$ cat config.mk
export PLATFORM = asap7
export DESIGN_NAME = cmd_issuer
export DESIGN_NICKNAME = d
export VERILOG_FILES = /design/src/rtl/ogege_pkg.sv /design/src/rtl/cmd_issuer_fifo.sv /design/src/rtl/cmd_issuer.sv
export SDC_FILE = /design/constraint.sdc
export NUM_CORES = 1
export LEC_CHECK = 0
export ABC_AREA = 1
export BUFFER_PORTS_ARGS = -buffer_cell BUFx4_ASAP7_75t_R
export CAP_MARGIN = 20
export CORE_ASPECT_RATIO = 2
export CORE_UTILIZATION = 56
export CORNER = TC
export CTS_CLUSTER_SIZE = 30
export DETAILED_ROUTE_END_ITERATION = 8
export HOLD_SLACK_MARGIN = 12.0
export PLACE_DENSITY_LB_ADDON = 0.1
export SLEW_MARGIN = 15
export SYNTH_ARGS = -nofsm -noshare
export SYNTH_HDL_FRONTEND = slang
export SYNTH_SLANG_ARGS = --single-unit
$ cat constraint.sdc
# times in ps, capacitances in fF
create_clock -name i_clk -period 290 [get_ports i_clk]
set_input_delay 29 -clock i_clk [delete_from_list [all_inputs] [get_ports i_clk]]
set_output_delay 29 -clock i_clk [all_outputs]
set_load 3 [all_outputs]
$ cat src/rtl/ogege_pkg.sv
// Shared types and constants for the ogege display command path.
// The opcode field constants are shared by the issuer and the
// text_area8x8 and canvas renderers, so all sides decode the same way.
package ogege_pkg;

    typedef enum logic [1:0] {
        IDLE  = 2'd0,
        SETUP = 2'd1,
        PULSE = 2'd2,
        HOLD  = 2'd3
    } cmd_state_t;

    localparam int CMD_W_DEFAULT = 32;

    // Opcode occupies the top byte of every command word.
    localparam int OPC_MSB = 31;
    localparam int OPC_LSB = 24;

    localparam logic [7:0] OPC_NOP          = 8'h00;
    localparam logic [7:0] OPC_TEXT_PUTC    = 8'h01;
    localparam logic [7:0] OPC_TEXT_CURSOR  = 8'h02;
    localparam logic [7:0] OPC_TEXT_CLEAR   = 8'h03;
    localparam logic [7:0] OPC_CANVAS_PIXEL = 8'h10;
    localparam logic [7:0] OPC_CANVAS_FILL  = 8'h11;
    localparam logic [7:0] OPC_SET_COLOR    = 8'h20;

    // Extract the opcode byte from a command word.
    function automatic logic [7:0] cmd_opcode(input logic [CMD_W_DEFAULT-1:0] word);
        return word[OPC_MSB:OPC_LSB];
    endfunction

endpackage

$ cat src/rtl/cmd_issuer_fifo.sv
// Registered-flag synchronous FIFO with a first-word-fall-through head.
// Pointers carry one extra MSB so full and empty can be told apart when
// the index bits match. A push while full or a pop while empty is ignored.
module sync_fifo #(
    parameter int DEPTH = 16,
    parameter int WIDTH = 32
) (
    input  logic                     i_clk,
    input  logic                     i_rst,
    input  logic                     i_push,
    input  logic [WIDTH-1:0]         i_data,
    input  logic                     i_pop,
    output logic [WIDTH-1:0]         o_head,
    output logic                     o_full,
    output logic                     o_empty,
    output logic [$clog2(DEPTH):0]   o_level
);

    localparam int AW = $clog2(DEPTH);

    logic [WIDTH-1:0] mem_q [DEPTH];
    logic [AW:0]      wr_ptr_q;
    logic [AW:0]      rd_ptr_q;
    logic [AW:0]      wr_ptr_d;
    logic [AW:0]      rd_ptr_d;
    logic [AW:0]      level_q;
    logic [AW:0]      level_d;
    logic             full_q;
    logic             empty_q;
    logic             push_ok;
    logic             pop_ok;

    assign push_ok = i_push && !full_q;
    assign pop_ok  = i_pop && !empty_q;

    // Next pointer values and the occupancy they imply (modulo difference).
    always_comb begin
        wr_ptr_d = wr_ptr_q + {{AW{1'b0}}, push_ok};
        rd_ptr_d = rd_ptr_q + {{AW{1'b0}}, pop_ok};
        level_d  = wr_ptr_d - rd_ptr_d;
    end

    // Pointers and flags are registered so consumers see glitch-free status.
    always_ff @(posedge i_clk) begin
        if (i_rst) begin
            wr_ptr_q <= '0;
            rd_ptr_q <= '0;
            level_q  <= '0;
            full_q   <= 1'b0;
            empty_q  <= 1'b1;
        end else begin
            wr_ptr_q <= wr_ptr_d;
            rd_ptr_q <= rd_ptr_d;
            level_q  <= level_d;
            full_q   <= (wr_ptr_d[AW] != rd_ptr_d[AW]) &&
                        (wr_ptr_d[AW-1:0] == rd_ptr_d[AW-1:0]);
            empty_q  <= (wr_ptr_d == rd_ptr_d);
        end
    end

    // Storage array; not reset since validity is tracked by the pointers.
    always_ff @(posedge i_clk) begin
        if (push_ok) begin
            mem_q[wr_ptr_q[AW-1:0]] <= i_data;
        end
    end

    assign o_head  = mem_q[rd_ptr_q[AW-1:0]];
    assign o_full  = full_q;
    assign o_empty = empty_q;
    assign o_level = level_q;

endmodule

$ cat src/rtl/cmd_issuer.sv
// Command bus producer: queues host command words and replays them onto
// cmd_clk/cmd_data with programmable setup, strobe and hold timing,
// optionally launching new commands only during display blanking.
module cmd_issuer
    import ogege_pkg::*;
#(
    parameter int DEPTH      = 16,
    parameter int CMD_W      = CMD_W_DEFAULT,
    parameter int SETUP_CYC  = 1,
    parameter int PULSE_CYC  = 2,
    parameter int HOLD_CYC   = 1,
    parameter int BLANK_ONLY = 1
) (
    input  logic                     i_clk,
    input  logic                     i_rst,
    input  logic                     i_wr_stb,
    input  logic [CMD_W-1:0]         i_wr_data,
    input  logic                     i_blank,
    input  logic                     i_ovf_clr,
    output logic                     o_full,
    output logic                     o_empty,
    output logic [$clog2(DEPTH):0]   o_level,
    output logic                     o_overflow,
    output logic                     o_busy,
    output logic                     o_cmd_clk,
    output logic [CMD_W-1:0]         o_cmd_data,
    output logic [15:0]              o_sent_count
);

    // Counter only needs to hold the largest phase length minus one.
    localparam int MAX_A   = (SETUP_CYC > PULSE_CYC) ? SETUP_CYC : PULSE_CYC;
    localparam int MAX_CYC = (MAX_A > HOLD_CYC) ? MAX_A : HOLD_CYC;
    localparam int CNT_W   = (MAX_CYC > 1) ? $clog2(MAX_CYC) : 1;

    localparam logic [CNT_W-1:0] SETUP_LD = CNT_W'(SETUP_CYC - 1);
    localparam logic [CNT_W-1:0] PULSE_LD = CNT_W'(PULSE_CYC - 1);
    localparam logic [CNT_W-1:0] HOLD_LD  = CNT_W'(HOLD_CYC - 1);

    cmd_state_t          state_q;
    logic [CNT_W-1:0]    cnt_q;
    logic                cmd_clk_q;
    logic [CMD_W-1:0]    cmd_data_q;
    logic                busy_q;
    logic [15:0]         sent_q;
    logic                ovf_q;
    logic                ovf_d;

    logic [CMD_W-1:0]    fifo_head;
    logic                fifo_full;
    logic                fifo_empty;
    logic                blank_ok;
    logic                launch;

    sync_fifo #(
        .DEPTH (DEPTH),
        .WIDTH (CMD_W)
    ) u_fifo (
        .i_clk   (i_clk),
        .i_rst   (i_rst),
        .i_push  (i_wr_stb),
        .i_data  (i_wr_data),
        .i_pop   (launch),
        .o_head  (fifo_head),
        .o_full  (fifo_full),
        .o_empty (fifo_empty),
        .o_level (o_level)
    );

    assign blank_ok = (BLANK_ONLY == 0) || i_blank;
    assign launch   = (state_q == IDLE) && !fifo_empty && blank_ok;

    // Sticky overflow: a dropped push sets it, and a set beats a same-cycle clear.
    always_comb begin
        ovf_d = ovf_q;
        if (i_ovf_clr) begin
            ovf_d = 1'b0;
        end
        if (i_wr_stb && fifo_full) begin
            ovf_d = 1'b1;
        end
    end

    // Overflow flag register.
    always_ff @(posedge i_clk) begin
        if (i_rst) begin
            ovf_q <= 1'b0;
        end else begin
            ovf_q <= ovf_d;
        end
    end

    // Transfer sequencer: data is latched on launch, then setup, strobe, hold.
    always_ff @(posedge i_clk) begin
        if (i_rst) begin
            state_q    <= IDLE;
            cnt_q      <= '0;
            cmd_clk_q  <= 1'b0;
            cmd_data_q <= '0;
            busy_q     <= 1'b0;
            sent_q     <= '0;
        end else begin
            case (state_q)
                IDLE: begin
                    if (launch) begin
                        cmd_data_q <= fifo_head;
                        cnt_q      <= SETUP_LD;
                        busy_q     <= 1'b1;
                        state_q    <= SETUP;
                    end
                end
                SETUP: begin
                    if (cnt_q == '0) begin
                        cmd_clk_q <= 1'b1;
                        cnt_q     <= PULSE_LD;
                        state_q   <= PULSE;
                    end else begin
                        cnt_q <= cnt_q - 1'b1;
                    end
                end
                PULSE: begin
                    if (cnt_q == '0) begin
                        cmd_clk_q <= 1'b0;
                        cnt_q     <= HOLD_LD;
                        sent_q    <= sent_q + 16'd1;
                        state_q   <= HOLD;
                    end else begin
                        cnt_q <= cnt_q - 1'b1;
                    end
                end
                HOLD: begin
                    if (cnt_q == '0) begin
                        busy_q  <= 1'b0;
                        state_q <= IDLE;
                    end else begin
                        cnt_q <= cnt_q - 1'b1;
                    end
                end
                default: begin
                    cmd_clk_q <= 1'b0;
                    busy_q    <= 1'b0;
                    state_q   <= IDLE;
                end
            endcase
        end
    end

    assign o_full       = fifo_full;
    assign o_empty      = fifo_empty;
    assign o_overflow   = ovf_q;
    assign o_busy       = busy_q;
    assign o_cmd_clk    = cmd_clk_q;
    assign o_cmd_data   = cmd_data_q;
    assign o_sent_count = sent_q;

endmodule

$ cat asap7_excerpts/config.mk
# From asap7/config.mk (excerpt)
# The design's config.mk overrides what is set with ?=.
export DONT_USE_CELLS          = *x1p*_ASAP7* *xp*_ASAP7*
export DONT_USE_CELLS          += SDF* ICG*
export IO_PLACER_H             ?= M4
export IO_PLACER_V             ?= M5
export PLACE_DENSITY ?= 0.60
export MIN_ROUTING_LAYER       ?= M2
export MIN_CLK_ROUTING_LAYER   ?= M4
export MAX_ROUTING_LAYER       ?= M7
$ cat asap7_excerpts/tech.lef
# From asap7/lef/asap7_tech_1x_201209.lef (excerpt)
LAYER M2
  TYPE ROUTING ;
  DIRECTION HORIZONTAL ;
  WIDTH 0.018 ;
  PITCH 0.045 0.036 ;
END M2
LAYER M3
  TYPE ROUTING ;
  DIRECTION VERTICAL ;
  PITCH 0.036 ;
  WIDTH 0.018 ;
END M3
LAYER M4
  TYPE ROUTING ;
  DIRECTION HORIZONTAL ;
  PITCH 0.048 ;
  WIDTH 0.024 ;
END M4
LAYER M5
  TYPE ROUTING ;
  DIRECTION VERTICAL ;
  PITCH 0.048 ;
  WIDTH 0.024 ;
END M5
LAYER M6
  TYPE ROUTING ;
  DIRECTION HORIZONTAL ;
  PITCH 0.064 ;
  WIDTH 0.032 ;
END M6
LAYER M7
  TYPE ROUTING ;
  DIRECTION VERTICAL ;
  PITCH 0.064 ;
  WIDTH 0.032 ;
  TYPE ROUTING ;
  DIRECTION VERTICAL ;
END M7
# From asap7/lef/asap7sc7p5t_28_R_1x_220121a.lef (excerpt)
SITE asap7sc7p5t
  CLASS CORE ;
  SIZE 0.054 BY 0.270 ;
END asap7sc7p5t
$ cat asap7_excerpts/setRC.tcl
# From asap7/setRC.tcl (excerpt)
# Resistance in kohm and capacitance in fF, per um of wire. Final timing uses extracted values instead.
set_layer_rc -layer M2 -resistance 4.62311E-02 -capacitance 1.84542E-01
set_layer_rc -layer M3 -resistance 3.63251E-02 -capacitance 1.53955E-01
set_layer_rc -layer M4 -resistance 2.03083E-02 -capacitance 1.89434E-01
set_layer_rc -layer M5 -resistance 1.93005E-02 -capacitance 1.71593E-01
set_layer_rc -layer M6 -resistance 1.18619E-02 -capacitance 1.76146E-01
set_layer_rc -layer M7 -resistance 1.25311E-02 -capacitance 1.47030E-01
set_wire_rc -signal -resistance 3.23151E-02 -capacitance 1.73323E-01
set_wire_rc -clock -resistance 5.13971E-02 -capacitance 1.44549E-01
$ cat asap7_excerpts/cells.lib
/* An excerpt, not the whole library; the values are those that the flow read. Cells: for some kinds
   of gate, the type with the most instances after synthesis of the first run. Some cells of the
   worst setup path after synthesis of the first run are included. Some of that path's arcs have
   their delay table, in full. Where several tables fit an arc's edges, the slowest sets its delay;
   tables that set no delay on this path are left out. Further tables are examples, with their first
   few index points only. All files have the units and conditions of the first. Everything else is
   left out. */
/* asap7/lib/NLDM/asap7sc7p5t_AO_RVT_TT_nldm_211120.lib.gz */
library (asap7sc7p5t_AO_RVT_TT_nldm_211120) {
  delay_model : table_lookup;
  capacitive_load_unit (1,ff);
  leakage_power_unit : "1pW";
  time_unit : "1ps";
  voltage_unit : "1V";
  input_threshold_pct_fall : 50;
  input_threshold_pct_rise : 50;
  nom_temperature : 25;
  nom_voltage : 0.7;
  output_threshold_pct_fall : 50;
  output_threshold_pct_rise : 50;
  slew_lower_threshold_pct_fall : 10;
  slew_lower_threshold_pct_rise : 10;
  slew_upper_threshold_pct_fall : 90;
  slew_upper_threshold_pct_rise : 90;
  operating_conditions (PVT_0P7V_25C) {
    process : 1;
    temperature : 25;
    voltage : 0.7;
  }
  cell (AO21x1_ASAP7_75t_R) {
    area : 0.08748;
    leakage_power () {
      value : 121.333;
    }
    pin (Y) {
      direction : output;
      function : "(A1 * A2) + (B)";
      max_capacitance : 46.08;
    }
    pin (A1) {
      direction : input;
      capacitance : 0.556025;
    }
    pin (A2) {
      direction : input;
      capacitance : 0.57002;
    }
    pin (B) {
      direction : input;
      capacitance : 0.570737;
    }
  }
}
/* asap7/lib/NLDM/asap7sc7p5t_SEQ_RVT_TT_nldm_220123.lib */
library (asap7sc7p5t_SEQ_RVT_TT_nldm_220123) {
  power_lut_template (passive_power_template_7x1) {
    variable_1 : input_transition_time;
  }
  cell (DFFHQNx1_ASAP7_75t_R) {
    area : 0.2916;
    leakage_power () {
      value : 229.737;
    }
    pin (QN) {
      direction : output;
      function : "IQN";
      max_capacitance : 46.08;
    }
    pin (CLK) {
      direction : input;
      capacitance : 0.474736;
      internal_power () {
        when : "(!D * !QN)";
        fall_power (passive_power_template_7x1) {
          index_1 ("5, 10");
          values ( \
            "0.573837, 0.570405" \
          );
        }
      }
    }
    pin (D) {
      direction : input;
      capacitance : 0.558822;
    }
    ff (IQN,IQNN) {
      clocked_on : "CLK";
      next_state : "!D";
    }
  }
}
/* asap7/lib/NLDM/asap7sc7p5t_SIMPLE_RVT_TT_nldm_211120.lib.gz */
library (asap7sc7p5t_SIMPLE_RVT_TT_nldm_211120) {
  lu_table_template (delay_template_7x7_x1) {
    variable_1 : input_net_transition;
    variable_2 : total_output_net_capacitance;
  }
  cell (FAx1_ASAP7_75t_R) {
    area : 0.20412;
    pin (CON) {
      direction : output;
      function : "(!A * !B) + (!A * !CI) + (!B * !CI)";
      max_capacitance : 46.08;
    }
    pin (SN) {
      direction : output;
      function : "(A * B * !CI) + (A * !B * CI) + (!A * B * CI) + (!A * !B * !CI)";
      max_capacitance : 46.08;
      timing () {
        related_pin : "CON";
        timing_sense : negative_unate;
        timing_type : combinational_rise;
        when : "(!A * !B * CI)";
        cell_rise (delay_template_7x7_x1) {
          index_1 ("5, 10, 20, 40, 80, 160, 320");
          index_2 ("0.72, 1.44, 2.88, 5.76, 11.52, 23.04, 46.08");
          values ( \
            "11.3629, 15.6546, 24.1002, 40.8407, 74.2294, 140.948, 274.355", \
            "13.0573, 17.3881, 25.8742, 42.6323, 76.0433, 142.76, 276.17", \
            "16.4957, 20.8847, 29.4125, 46.2346, 79.7015, 146.428, 279.796", \
            "21.7195, 27.3014, 36.4748, 53.2985, 86.8538, 153.598, 286.905", \
            "28.6751, 36.5068, 48.7636, 67.9296, 101.257, 168.126, 301.116", \
            "38.0815, 48.506, 65.2343, 91.3944, 130.421, 197.487, 330.008", \
            "50.9761, 65.1134, 87.426, 123.191, 176.527, 255.725, 386.726" \
          );
        }
      }
    }
    pin (A) {
      direction : input;
      capacitance : 1.82696;
    }
    pin (B) {
      direction : input;
      capacitance : 1.99671;
    }
    pin (CI) {
      direction : input;
      capacitance : 1.49446;
    }
  }
  cell (NAND2x1_ASAP7_75t_R) {
    area : 0.08748;
    pin (Y) {
      direction : output;
      function : "(!A) + (!B)";
      max_capacitance : 46.08;
      timing () {
        related_pin : "B";
        timing_sense : negative_unate;
        timing_type : combinational;
        cell_fall (delay_template_7x7_x1) {
          index_1 ("5, 10, 20, 40, 80, 160, 320");
          index_2 ("0.72, 1.44, 2.88, 5.76, 11.52, 23.04, 46.08");
          values ( \
            "6.5223, 8.65977, 12.8212, 21.0656, 37.5115, 70.413, 136.198", \
            "8.14373, 10.2745, 14.4145, 22.6994, 39.1016, 72.107, 137.834", \
            "10.2158, 13.1088, 17.7457, 25.9856, 42.3784, 75.3163, 141.036", \
            "12.9037, 16.8992, 23.1671, 32.7547, 49.335, 82.1571, 147.899", \
            "15.9811, 21.3879, 30.0204, 43.0511, 62.8081, 95.4389, 161.352", \
            "19.2702, 26.6206, 38.4652, 56.308, 82.4591, 122.475, 188.335", \
            "21.6028, 31.7518, 47.6553, 72.2157, 108.6, 161.703, 241.635" \
          );
        }
      }
    }
    pin (A) {
      direction : input;
      capacitance : 0.990183;
    }
    pin (B) {
      direction : input;
      capacitance : 0.990331;
    }
  }
  cell (NOR2x1_ASAP7_75t_R) {
    area : 0.08748;
    leakage_power () {
      value : 82.0628;
    }
    pin (Y) {
      direction : output;
      function : "(!A * !B)";
      max_capacitance : 46.08;
    }
    pin (A) {
      direction : input;
      capacitance : 1.00136;
    }
    pin (B) {
      direction : input;
      capacitance : 1.01718;
    }
  }
}
# The excerpt's cells in the synthesized netlist of the first run
# synth_cell_usage
cell_type	count	area_um2
AO21x1	986	86.255
DFFHQNx1	583	170.003
NOR2x1	406	35.517
NAND2x1	177	15.484
FAx1	2	0.408
types not in the excerpt (29)	756	67.593
total	2910	375.260

# Slew, load and delay along the worst setup path after synthesis of the first run
# No wires, ideal clock.
# synth_path_start
kind	reg-to-reg
launch_clk_at_ps	0.0
# synth_arcs
cell_type	pins	edge_in_out	in_slew_ps	load_fF	cell_delay_ps	t_out_ps
DFFHQNx1	CLK->QN	rise->fall	0.0	1.20	47.2	47.2
BUFx6f	A->Y	fall->fall	22.9	6.80	25.0	72.2
INVx2	A->Y	fall->rise	12.7	1.74	9.7	81.9
BUFx6f	A->Y	rise->rise	11.0	6.83	19.9	101.8
BUFx3	A->Y	rise->rise	14.3	6.44	26.0	127.9
XOR2x1	B->Y	rise->rise	23.0	2.35	29.5	157.3
NAND2x1	B->Y	rise->fall	31.0	1.83	16.7	174.0
FAx1	A->CON	fall->rise	19.8	3.22	43.7	217.7
FAx1	CI->CON	rise->fall	74.7	1.67	39.3	257.0
FAx1	CON->SN	fall->rise	47.4	0.48	21.0	278.0
AND2x2	A->Y	rise->rise	37.7	0.56	24.3	302.3
# synth_capture
arrival_ps	302.3
t_required_ps	272.1
path_slack_ps	-30.2

==> metrics.txt, run 1 <==
outcome=complete, but fails checks; failing checks=setup timing; Detailed Route Iter0 Violations=488; Post-Syn Instances=2910; cell type with the largest total area after synthesis=DFFHQNx1; period utilisation layout=107%; largest net degree at the start of global routing=52; global route overflow=0; Detailed Routing Iterations Pass 1=4; Area Growth Syn to Fin=14.5%; Tightest Hold Check Type=in -> reg; worst endpoint data arrival time=395 ps; drt wl/cell=2.67 um; syn avg cell area=0.129 um^2; Via density=7.83; Syn. warnings=1; worst vdd ir=6.04 mV; CP max FO=15; DP HPWL=5590 um; Slew HR=53.3%; Worst-Margin Slew=149 ps; H-tree depth=1; Skew-Pair Late Insertion Delay=100 ps; first-pass GRT wire length=13300 um; min cycle time layout=310 ps; share of post-route cells with drive strength above 1=25.5%; Fmax=3230 MHz; Final TNS setup=-514 ps; antenna-violating nets left=0; worst r2r dst=o_cmd_data[11]; die width=20.3 um; Setup CP Type=reg -> reg; # Max-Cap Violations=0; TritonCTS clock tree=built; Inserted Diodes=0; post-synthesis sequential area ratio=45.3%; Power Dens Cells=16000 mW/mm^2; DP Cell Count=3206; share of the synthesized area in the top cell type=45.3%; Ports=95; clk_skew=9.44 ps; Final setup viols=43; Setup crit start=u_fifo.rd_ptr_q[0]; crit path to=o_cmd_data[11]; Final Max Slew Viols=0; clk sink count=583; GRT Total Usage=13.3%; Longest Clk Path Bufs=3; r2r setup slk=-20 ps; Final Hold Fails=0; die area=784 um^2; CTS root buf=BUFx8; worst r2r src=u_fifo.rd_ptr_q[0]; Leak=464 nW; distinct cell type count after synthesis=34; vias in the first global route=24.2k; RD Place Congestion=0.588; Die H=38.6 um; detailed-route wire length=9090 um; Core Util, Final=64.6%; residual DRC count=0; number of port buffers=94; starting density of the core=56.4%; RSZ-0062 raised after global routing=yes; final setup margin=-19.6 ps; Synth area leaders=DFFHQNx1 45%, AO21x1 23%, NOR2x1 9.5%, OA21x2 5.6%, BUFx2 4.3%; Setup crit start kind=register; Final nets=3161; CP endpoint kind=register; Reg2Reg Depth=10; row cnt=135; TritonCTS buffer count=27; cell area after synthesis=375 um^2; Worst Path Required=375 ps; clock transition at the registers of the reported paths=20 ps; DR vias=26.7k; DP Worst Slack=-17.5 ps; syn nets=2949; flops & latches, synth=583; Core Region=665 um^2; final non-filler cell total=3410
-- synthesized netlist by cell type, drive strengths merged --
master / instances
OR2: 1
OR3: 17
XNOR2: 1
NAND2: 182
NOR2: 409
AO21: 986
OA21: 206
AND3: 27
OAI21: 7
INV: 90
OA211: 3
OR4: 2
DFFHQN: 583
AO221: 10
FA: 2
XOR2: 9
NAND3: 4
AOI21: 50
BUF: 263
AOI221: 10
AND5: 1
AND4: 4
NOR3: 2
AND2: 41
-- final cells by class --
cell class,instances,area (um^2)
clock inverter,7,0.539
sequential,583,170
tap,270,7.87
inverter,90,4.32
timing repair inverter,1,0.146
multi-input combinational,1974,183
clock buffer,40,10.8
timing repair buffer,445,53.2
fill,3404,236
-- metrics by stage --
stage | hold slack [ps] | power [W] | cell area [um^2]
after floorplan | 36.9 | 0.00471 | 375
after global placement | 53.5 | 0.00506 | 397
after detailed placement | 53.2 | 0.00508 | 397
after CTS | 12.0 | 0.00677 | 423
after global routing | 12.2 | 0.00702 | 430
final | 17.3 | 0.00687 | 430
-- cell families (layout without fill, tap and decap cells) --
| family | count (synthesis) | count (layout) | synth area share (%) |
|---|---|---|---|
| XOR/XNOR | 10 | 10 | 0.431 |
| adder cells (fa/ha/maj) | 2 | 2 | 0.109 |
| AO/OA/AOI/OAI | 1272 | 1272 | 31.4 |
| buffers and inverters | 353 | 583 | 6.38 |
| AND/OR/NAND/NOR | 690 | 690 | 16.4 |
| flip-flops | 583 | 583 | 45.3 |
-- routing by layer --
layer / track usage (%) / vias up / wire length (um)
M1: - / 10200 / -
M2: 30.0 / 14900 / 3210
M3: 30.3 / 1542 / 4830
M4: 1.89 / 102 / 895
M5: 1.89 / 0 / 148
M6: 0 / 0 / 0
M7: 0 / - / 0
-- critical path, stage by stage, from the launching register on --
cell and delay (ps):
DFFHQNx3 77, BUFx6f 28, INVx8 13, BUFx6f 22, BUFx16f 23, AO21x1 22
AO21x1 22, AO21x1 22, AO21x1 25, NAND2x1 14, OA21x2 22
-- worst min path at each step --
| stage | from | endpoint | cells after the start |
|---|---|---|---|
| floorplan | i_rst | u_fifo.o_empty | 2 |
| global placement | o_sent_count[13] | o_sent_count[13] | 1 |
| detailed placement | o_sent_count[13] | o_sent_count[13] | 1 |
| CTS | i_wr_data[24] | u_fifo.mem_q[8][24] | 4 |
| global route | i_wr_data[23] | u_fifo.mem_q[4][23] | 4 |
| finish | i_wr_data[23] | u_fifo.mem_q[4][23] | 4 |
-- what timing repair did --
action                                  in CTS  in global routing
endpoints found under the hold margin      550                  1
gates resized for setup                     69                 89
hold buffers                               103                  1
pin swaps                                   14                 41
cloned                                      11                 18
setup buffers                               17                  7
endpoints found under the setup margin      40                123
-- placed cells by master, fill, tap and decap left out, drive strengths merged, types with 7 or more instances in the layout --
cell type    n
AND2        41
AND3        27
AO21       986
AO221       10
AOI21       50
AOI221      10
BUF        485
DFFHQN     583
INV         98
NAND2      182
NOR2       409
OA21       206
OAI21        7
OR3         17
XOR2         9
-- power by group --
part | internal [W] | switching (W) | total, W
sequential | 0.00299 | 0.000239 | 0.00322
clock | 0.000796 | 0.000802 | 0.00160
combinational | 0.00113 | 0.000916 | 0.00205
total | 0.00491 | 0.00196 | 0.00687
-- flip-flops by register name (all words and copies together) (netlist names) --
signal and count:
o_overflow 1, o_busy 1, u_fifo.mem_q 512, o_cmd_clk 1, u_fifo.o_empty 1, u_fifo.o_level 5
u_fifo.rd_ptr_q 5, cnt_q 1, u_fifo.o_full 1, o_sent_count 16, o_cmd_data 32, state_q 2
u_fifo.wr_ptr_q 5
No activity file was read; power rests on OpenSTA's default activity.
==> run 2: changes to the inputs <==
ABC_AREA = unset   (was 1)
==> run 2 against run 1 <==
The flow still finishes with violations (setup timing); sequential power barely moved; clock power barely moved; area after synthesis rose by 3.1%; non-clock buffer count rose by 84; clock-buffer cell count rose by 2; wire length rose by 16%; first-iteration DRC count rose by 48%; cell area rose by 9.2%; power rose by 2.0%; flip-flop and latch count did not move; largest cell class unchanged; largest power group unchanged; highest routed layer is now M7.
==> metrics.txt, run 2 <==
# Max-Cap Violations=0 (unchanged); startpoint of the worst hold path=i_wr_data[3]; clock transition at the registers of the reported paths=21 ps (about the same); number of port buffers=94 (unchanged); period utilisation layout=131% (+25 points); global route overflow=0 (unchanged); Final setup viols=460 (+970%); Worst-Margin Slew=151 ps (+1.29 ps); Slew HR=52.9% (-0.40 points); Fmax=2620 MHz (-19%); Leak=526 nW (+13%); WL M2=3340 um (+3.9%); CP max FO=5 (-10); worst vdd ir=6.24 mV (+3.4%); min cycle time layout=381 ps (+71.6 ps); Detail Route M4 WL=993 um (+11%); Tot Pwr=0.00700 W (+2.0%); Skew-Pair Late Insertion Delay=105 ps (+5 ps); Tightest Hold Check Type=in -> reg; clk sink count=583 (unchanged); commonest non-fill, non-tap cell in the layout=DFFHQNx1; Detailed Route Iter0 Violations=723 (+48%); distinct cell type count after synthesis=28 (-18%); largest net degree at the start of global routing=52 (unchanged); FFs w/ async S/R, synth=0% (unchanged); cell type with the largest total area after synthesis=DFFHQNx1; Final Hold Fails=0 (unchanged); Post-Syn Instances=3143 (+8.0%); most frequent cells after synthesis=583 x DFFHQNx1, 524 x NOR2x1, 517 x AO21x1; drt wl/cell=2.82 um (+6.0%); Detailed Routing Iterations Pass 1=4 (unchanged); DP Worst Slack=-94.0 ps (-76.5 ps); Setup CP Type=reg -> reg; Power Dens Cells=14900 mW/mm^2 (-6.7%); die area=806 um^2 (+2.8%); CTS root buf=BUFx8; clk_skew=12.4 ps (+2.93 ps); worst r2r src=u_fifo.o_empty; max FFs per register=512 (unchanged); Via density=7.73 (-1.3%); Syn. warnings=1 (unchanged); final non-filler cell total=3726 (+9.3%); antenna-violating nets left=0 (unchanged); detailed-route wire length=10500 um (+16%); M3 wire len=5950 um (+23%); Setup crit start=u_fifo.o_empty; share of post-route cells with drive strength above 1=31.0% (+5.5 points); DR vias=28.8k (+7.9%); TritonCTS clock tree=built; TritonCTS buffer count=27 (unchanged); Longest Clk Path Bufs=3 (unchanged); Final Max Slew Viols=0 (unchanged); H-tree depth=1 (unchanged); syn nets=3182 (+7.9%); failing checks=setup timing; first-pass GRT wire length=14600 um (+9.4%); flops & latches, synth=583 (unchanged); vias in the first global route=25.2k (+4.1%); CP endpoint kind=register; Ports=95 (unchanged); Inserted Diodes=0 (unchanged); DP HPWL=5960 um (+6.7%); residual DRC count=0 (unchanged); worst endpoint data arrival time=474 ps (+79 ps); most numerous cell in the Yosys netlist=DFFHQNx1; DP Cell Count=3439 (+7.3%); Final nets=3471 (+9.8%); prevailing post-synth register cell=DFFHQNx1; cell area after synthesis=387 um^2 (+3.1%); Area Growth Syn to Fin=21.3%; final setup margin=-91.2 ps (-71.6 ps); syn avg cell area=0.123 um^2 (-4.6%); row cnt=137 (+1.5%); post-synthesis sequential area ratio=44.0% (-1.3 points); outcome=complete, but fails checks; Worst Path Required=383 ps (+8 ps); GRT Total Usage=14.4% (+1.1 points); Core Region=685 um^2 (+3.0%); most frequent cells in the layout=579 x DFFHQNx1, 517 x AO21x1, 427 x NOR2x1; RD Place Congestion=0.577 (-1.9%); die width=20.6 um (+1.4%); Synth area leaders=DFFHQNx1 44%, NOR2x1 12%, AO21x1 12%, OA211x2 8.9%, NAND2x1 6.2%; starting density of the core=56.4% (about the same); share of the synthesized area in the top cell type=44.0% (-1.3 points); RSZ-0062 raised after global routing=yes; Die H=39.2 um (+1.4%); Setup crit start kind=register
-- run 2: changes by cell type after synthesis, moves of 62 or more --
cell / delta
INVx1: +241
NOR2x1: +118
OA21x2: -199
AND3x1: +62
AO21x1: -469
NAND2x1: +95
OA211x2: +292
OR3x1: +156
-- run 2: through the flow --
step / setup TNS, ps / util (%) / instance area (um^2) / hold slack [ps]
floorplan: -331 / - / 388 / 37.2
global placement: -2089 / 59.5 / 407 / 62.9
detailed placement: -2222 / 59.5 / 407 / 63.0
CTS: -2218 / 65.8 / 451 / 12.1
global route: -14399 / 68.5 / 469 / 13.0
finish: -12186 / 68.5 / 469 / 16.6
-- run 2: critical path, cell delays in order, from the launching register on --
cell      delay, ps
DFFHQNx1         58
AND4x2           49
XNOR2x2          45
NAND2x2          15
FAx1             37
OA211x2          43
OR4x1            38
OA211x2          37
XNOR2x2          29
AND2x2           19
-- run 2: layout make-up --
| class | instances | area, um^2 |
|---|---|---|
| clock buffer | 42 | 11.0 |
| clock inverter | 7 | 0.612 |
| fill | 3365 | 216 |
| inverter | 330 | 14.6 |
| multi-input combinational | 1961 | 191 |
| sequential | 583 | 170 |
| tap | 274 | 7.99 |
| timing repair buffer | 529 | 74.2 |
-- run 2: path summary, 6_finish.rpt --
| path | cells after the start | slack (ps) | end |
|---|---|---|---|
| hold / removal | 4 | 17 | u_fifo.mem_q[4][3] |
| hold reg to reg | 2 | 68 | o_sent_count[10] |
| setup / recovery | 9 | -91 | u_fifo.o_level[4] |
| setup reg to reg | 9 | -91 | u_fifo.o_level[4] |
-- run 2: report_power, final --
group / switching [W] / leakage, nW / total (W) / internal, W
combinational: 0.000908 / 380 / 0.00217 / 0.00126
sequential: 0.000263 / 128 / 0.00321 / 0.00295
clock: 0.000824 / 17.6 / 0.00163 / 0.000802
-- run 2: what timing repair did --
action | 4_1_cts | 5_1_grt
setup buffers | 25 | 27
hold buffers | 97 | 1
pin swaps | 68 | 67
hold endpoints to repair | 549 | 2
cloned | 63 | 37
endpoints found under the setup margin | 233 | 187
gates resized for setup | 282 | 244
-- run 2: cell families after synthesis --
kind of cell / synth area share [%]
simple gates: 25.1
compound gates: 21.2
buf+inv: 8.86
flops: 44.0
xor+xnor: 0.792
fa+ha+maj: 0.106
-- run 2: metal layers --
metal | GRT usage [%] | share of wire, % | up-vias
M1 | - | - | 10800
M2 | 29.8 | 32 | 15900
M3 | 34.9 | 57 | 1864
M4 | 1.59 | 9.4 | 155
M5 | 2.61 | 2.3 | 4
M6 | 0 | 0 | 4
M7 | 0 | 0.067 | -
==> run 3: changes to the inputs <==
CORE_ASPECT_RATIO = 0.8   (was 2)
==> run 3 against run 2 <==
The run still ends with setup timing unresolved; register-to-register slack better by 4 ps; clock skew up 0.32 ps; core utilization down 2.6 points; worst hold slack worse by 0.19 ps; global-route usage down 0.92 points; cell area down 4.4%; critical path type unchanged; largest cell class unchanged; largest power group unchanged.
==> metrics.txt, run 3 (synthesis results as in run 2) <==
Tightest Hold Check Type=in -> reg; final non-filler cell total=3623 (-2.8%); # Max-Cap Violations=0 (unchanged); Die H=25.5 um (-35%); Slowest cell on crit path=DFFHQNx1; detailed-route wire length=9320 um (-11%); GRT Total Usage=13.5% (-0.92 points); Power Dens Cells=15500 mW/mm^2 (+4.1%); Detailed Routing Iterations Pass 1=4 (unchanged); Slew HR=70.2% (+17 points); min cycle time layout=377 ps (-4.21 ps); CP Buf/Inv Count=1 (+1); Leak=480 nW (-8.7%); Final TNS setup=-2726 ps (+9460 ps); most frequent cells in the layout=579 x DFFHQNx1, 524 x NOR2x1, 517 x AO21x1; Longest Clk Path Bufs=3 (unchanged); clk_skew=12.7 ps (+0.318 ps); Inserted Diodes=0 (unchanged); die area=800 um^2 (-0.71%); Final Max Slew Viols=0 (unchanged); slowest stage delay, CP=57 ps (about the same); global route overflow=0 (unchanged); final setup margin=-87.0 ps (+4.21 ps); clock transition at the registers of the reported paths=20 ps (about the same); CP max FO=3 (-2); WL M2=3720 um (+11%); starting density of the core=56.8% (+0.35 points); Ports=95 (unchanged); Core Region=681 um^2 (-0.62%); M3 wire len=4210 um (-29%); WHS=16.4 ps (-0.192 ps); Via density=7.80 (+0.94%); residual DRC count=0 (unchanged); Detailed Route Iter0 Violations=713 (-1.4%); Final setup viols=61 (-87%); Worst-Margin Slew=95.5 ps (-55.3 ps); TritonCTS clock tree=built; largest net degree at the start of global routing=41 (-21%); worst endpoint data arrival time=468 ps (-6 ps); antenna-violating nets left=0 (unchanged); first-pass GRT wire length=13800 um (-4.9%); DP HPWL=5640 um (-5.4%); Detail Route M4 WL=1270 um (+28%); failing checks=setup timing; RD Place Congestion=0.576 (-0.29%); TritonCTS buffer count=30 (+11%); drt wl/cell=2.57 um (-8.9%); commonest non-fill, non-tap cell in the layout=DFFHQNx1; Max Used Layer=M5; DR vias=28.3k (-1.9%); CTS root buf=BUFx8; Worst path top cell family by delay=simple AND/OR/NAND/NOR gates; vias in the first global route=24.5k (-2.9%); share of post-route cells with drive strength above 1=27.1% (-3.9 points); DP Cell Count=3360 (-2.3%); Area Growth Syn to Fin=15.9%; worst vdd ir=7.44 mV (+19%); Fmax=2650 MHz (+1.1%); outcome=complete, but fails checks; number of port buffers=94 (unchanged); cell breakdown of the critical path=AND4x2 -> XNOR2x2 -> NAND2x2 -> FAx1 -> BUFx3 -> OR3x1 -> OA211x2 -> OA211x2 -> XNOR2x2 -> AND2x2; period utilisation layout=130% (-1.5 points); Setup crit start kind=register; clk sink count=583 (unchanged); Final nets=3424 (-1.4%); H-tree depth=1 (unchanged); row cnt=86 (-37%); RSZ-0062 raised after global routing=yes; Skew-Pair Late Insertion Delay=106 ps (about the same); Setup CP Type=reg -> reg; Final Hold Fails=0 (unchanged); CP endpoint kind=register; Tot Pwr=0.00697 W (-0.49%); max FFs per register=512 (unchanged); Worst Path Required=381 ps (-2 ps); die width=31.4 um (+52%)
## run 3: changes by cell type in the layout (fill, tap and decap cells not counted), moves of 3 or more
cell	before	now
NOR2x1	427	524
NOR2x2	97	0
BUFx12f	116	72
BUFx2	100	126
BUFx3	102	86
AND3x4	10	3
AND2x6	6	0
BUFx4f	26	20
AND2x2	21	26
NAND2x1	261	266
NAND2x2	11	6
AND3x2	2	6
BUFx4	101	97
INVx3	7	4
## run 3: path summary, 6_finish.rpt
| kind | to | slack (ps) | depth (start not counted) | startpoint |
|---|---|---|---|---|
| setup / recovery | u_fifo.o_level[4] | -87 | 10 | state_q[0] |
| hold / removal | u_fifo.mem_q[5][17] | 16 | 4 | i_wr_data[17] |
| setup reg to reg | u_fifo.o_level[4] | -87 | 10 | state_q[0] |
| hold reg to reg | o_sent_count[14] | 69 | 2 | o_sent_count[13] |
## run 3: power by group
part | internal [W] | total, W | switching [W]
Sequential | 0.00295 | 0.00319 | 0.000240
Clock | 0.000871 | 0.00171 | 0.000840
Combinational | 0.00119 | 0.00207 | 0.000875
Total | 0.00502 | 0.00697 | 0.00195
## run 3: cell type report
| class | instances | area [um^2] |
|---|---|---|
| Fill cell | 3431 | 232 |
| Sequential cell | 583 | 170 |
| Tap cell | 216 | 6.30 |
| Clock inverter | 6 | 0.933 |
| Clock buffer | 48 | 12.0 |
| Inverter | 330 | 14.6 |
| Timing Repair Buffer | 481 | 61.1 |
| Multi-Input combinational cell | 1959 | 183 |
## run 3: worst min-delay path, cell delays in order
cell	delay [ps]
BUFx2	18
BUFx4	26
BUFx2	34
AO21x1	30
## run 3: through the flow
stage | utilization [%] | area [um^2] | setup slack, ps
floorplan | - | 388 | -127
global placement | 59.3 | 404 | -85.4
detailed placement | 59.3 | 404 | -87.8
CTS | 65.2 | 444 | -84.9
global route | 65.9 | 448 | -94.7
finish | 65.9 | 448 | -87.0
## run 3: metal layers
| layer | vias up | GRT usage, % |
|---|---|---|
| M5 | 0 | 1.27 |
| M4 | 139 | 3.63 |
| M7 | - | 0 |
| M6 | 0 | 0 |
| M2 | 15500 | 35.1 |
| M3 | 1908 | 25.9 |
| M1 | 10700 | - |
## run 3: timing repair
item,4_1_cts,5_1_grt
resized for setup,202,64
setup buffers,34,7
pin swaps,57,49
endpoints found under the hold margin,531,4
hold buffers,119,2
gates cloned,45,9
setup endpoints to repair,113,183
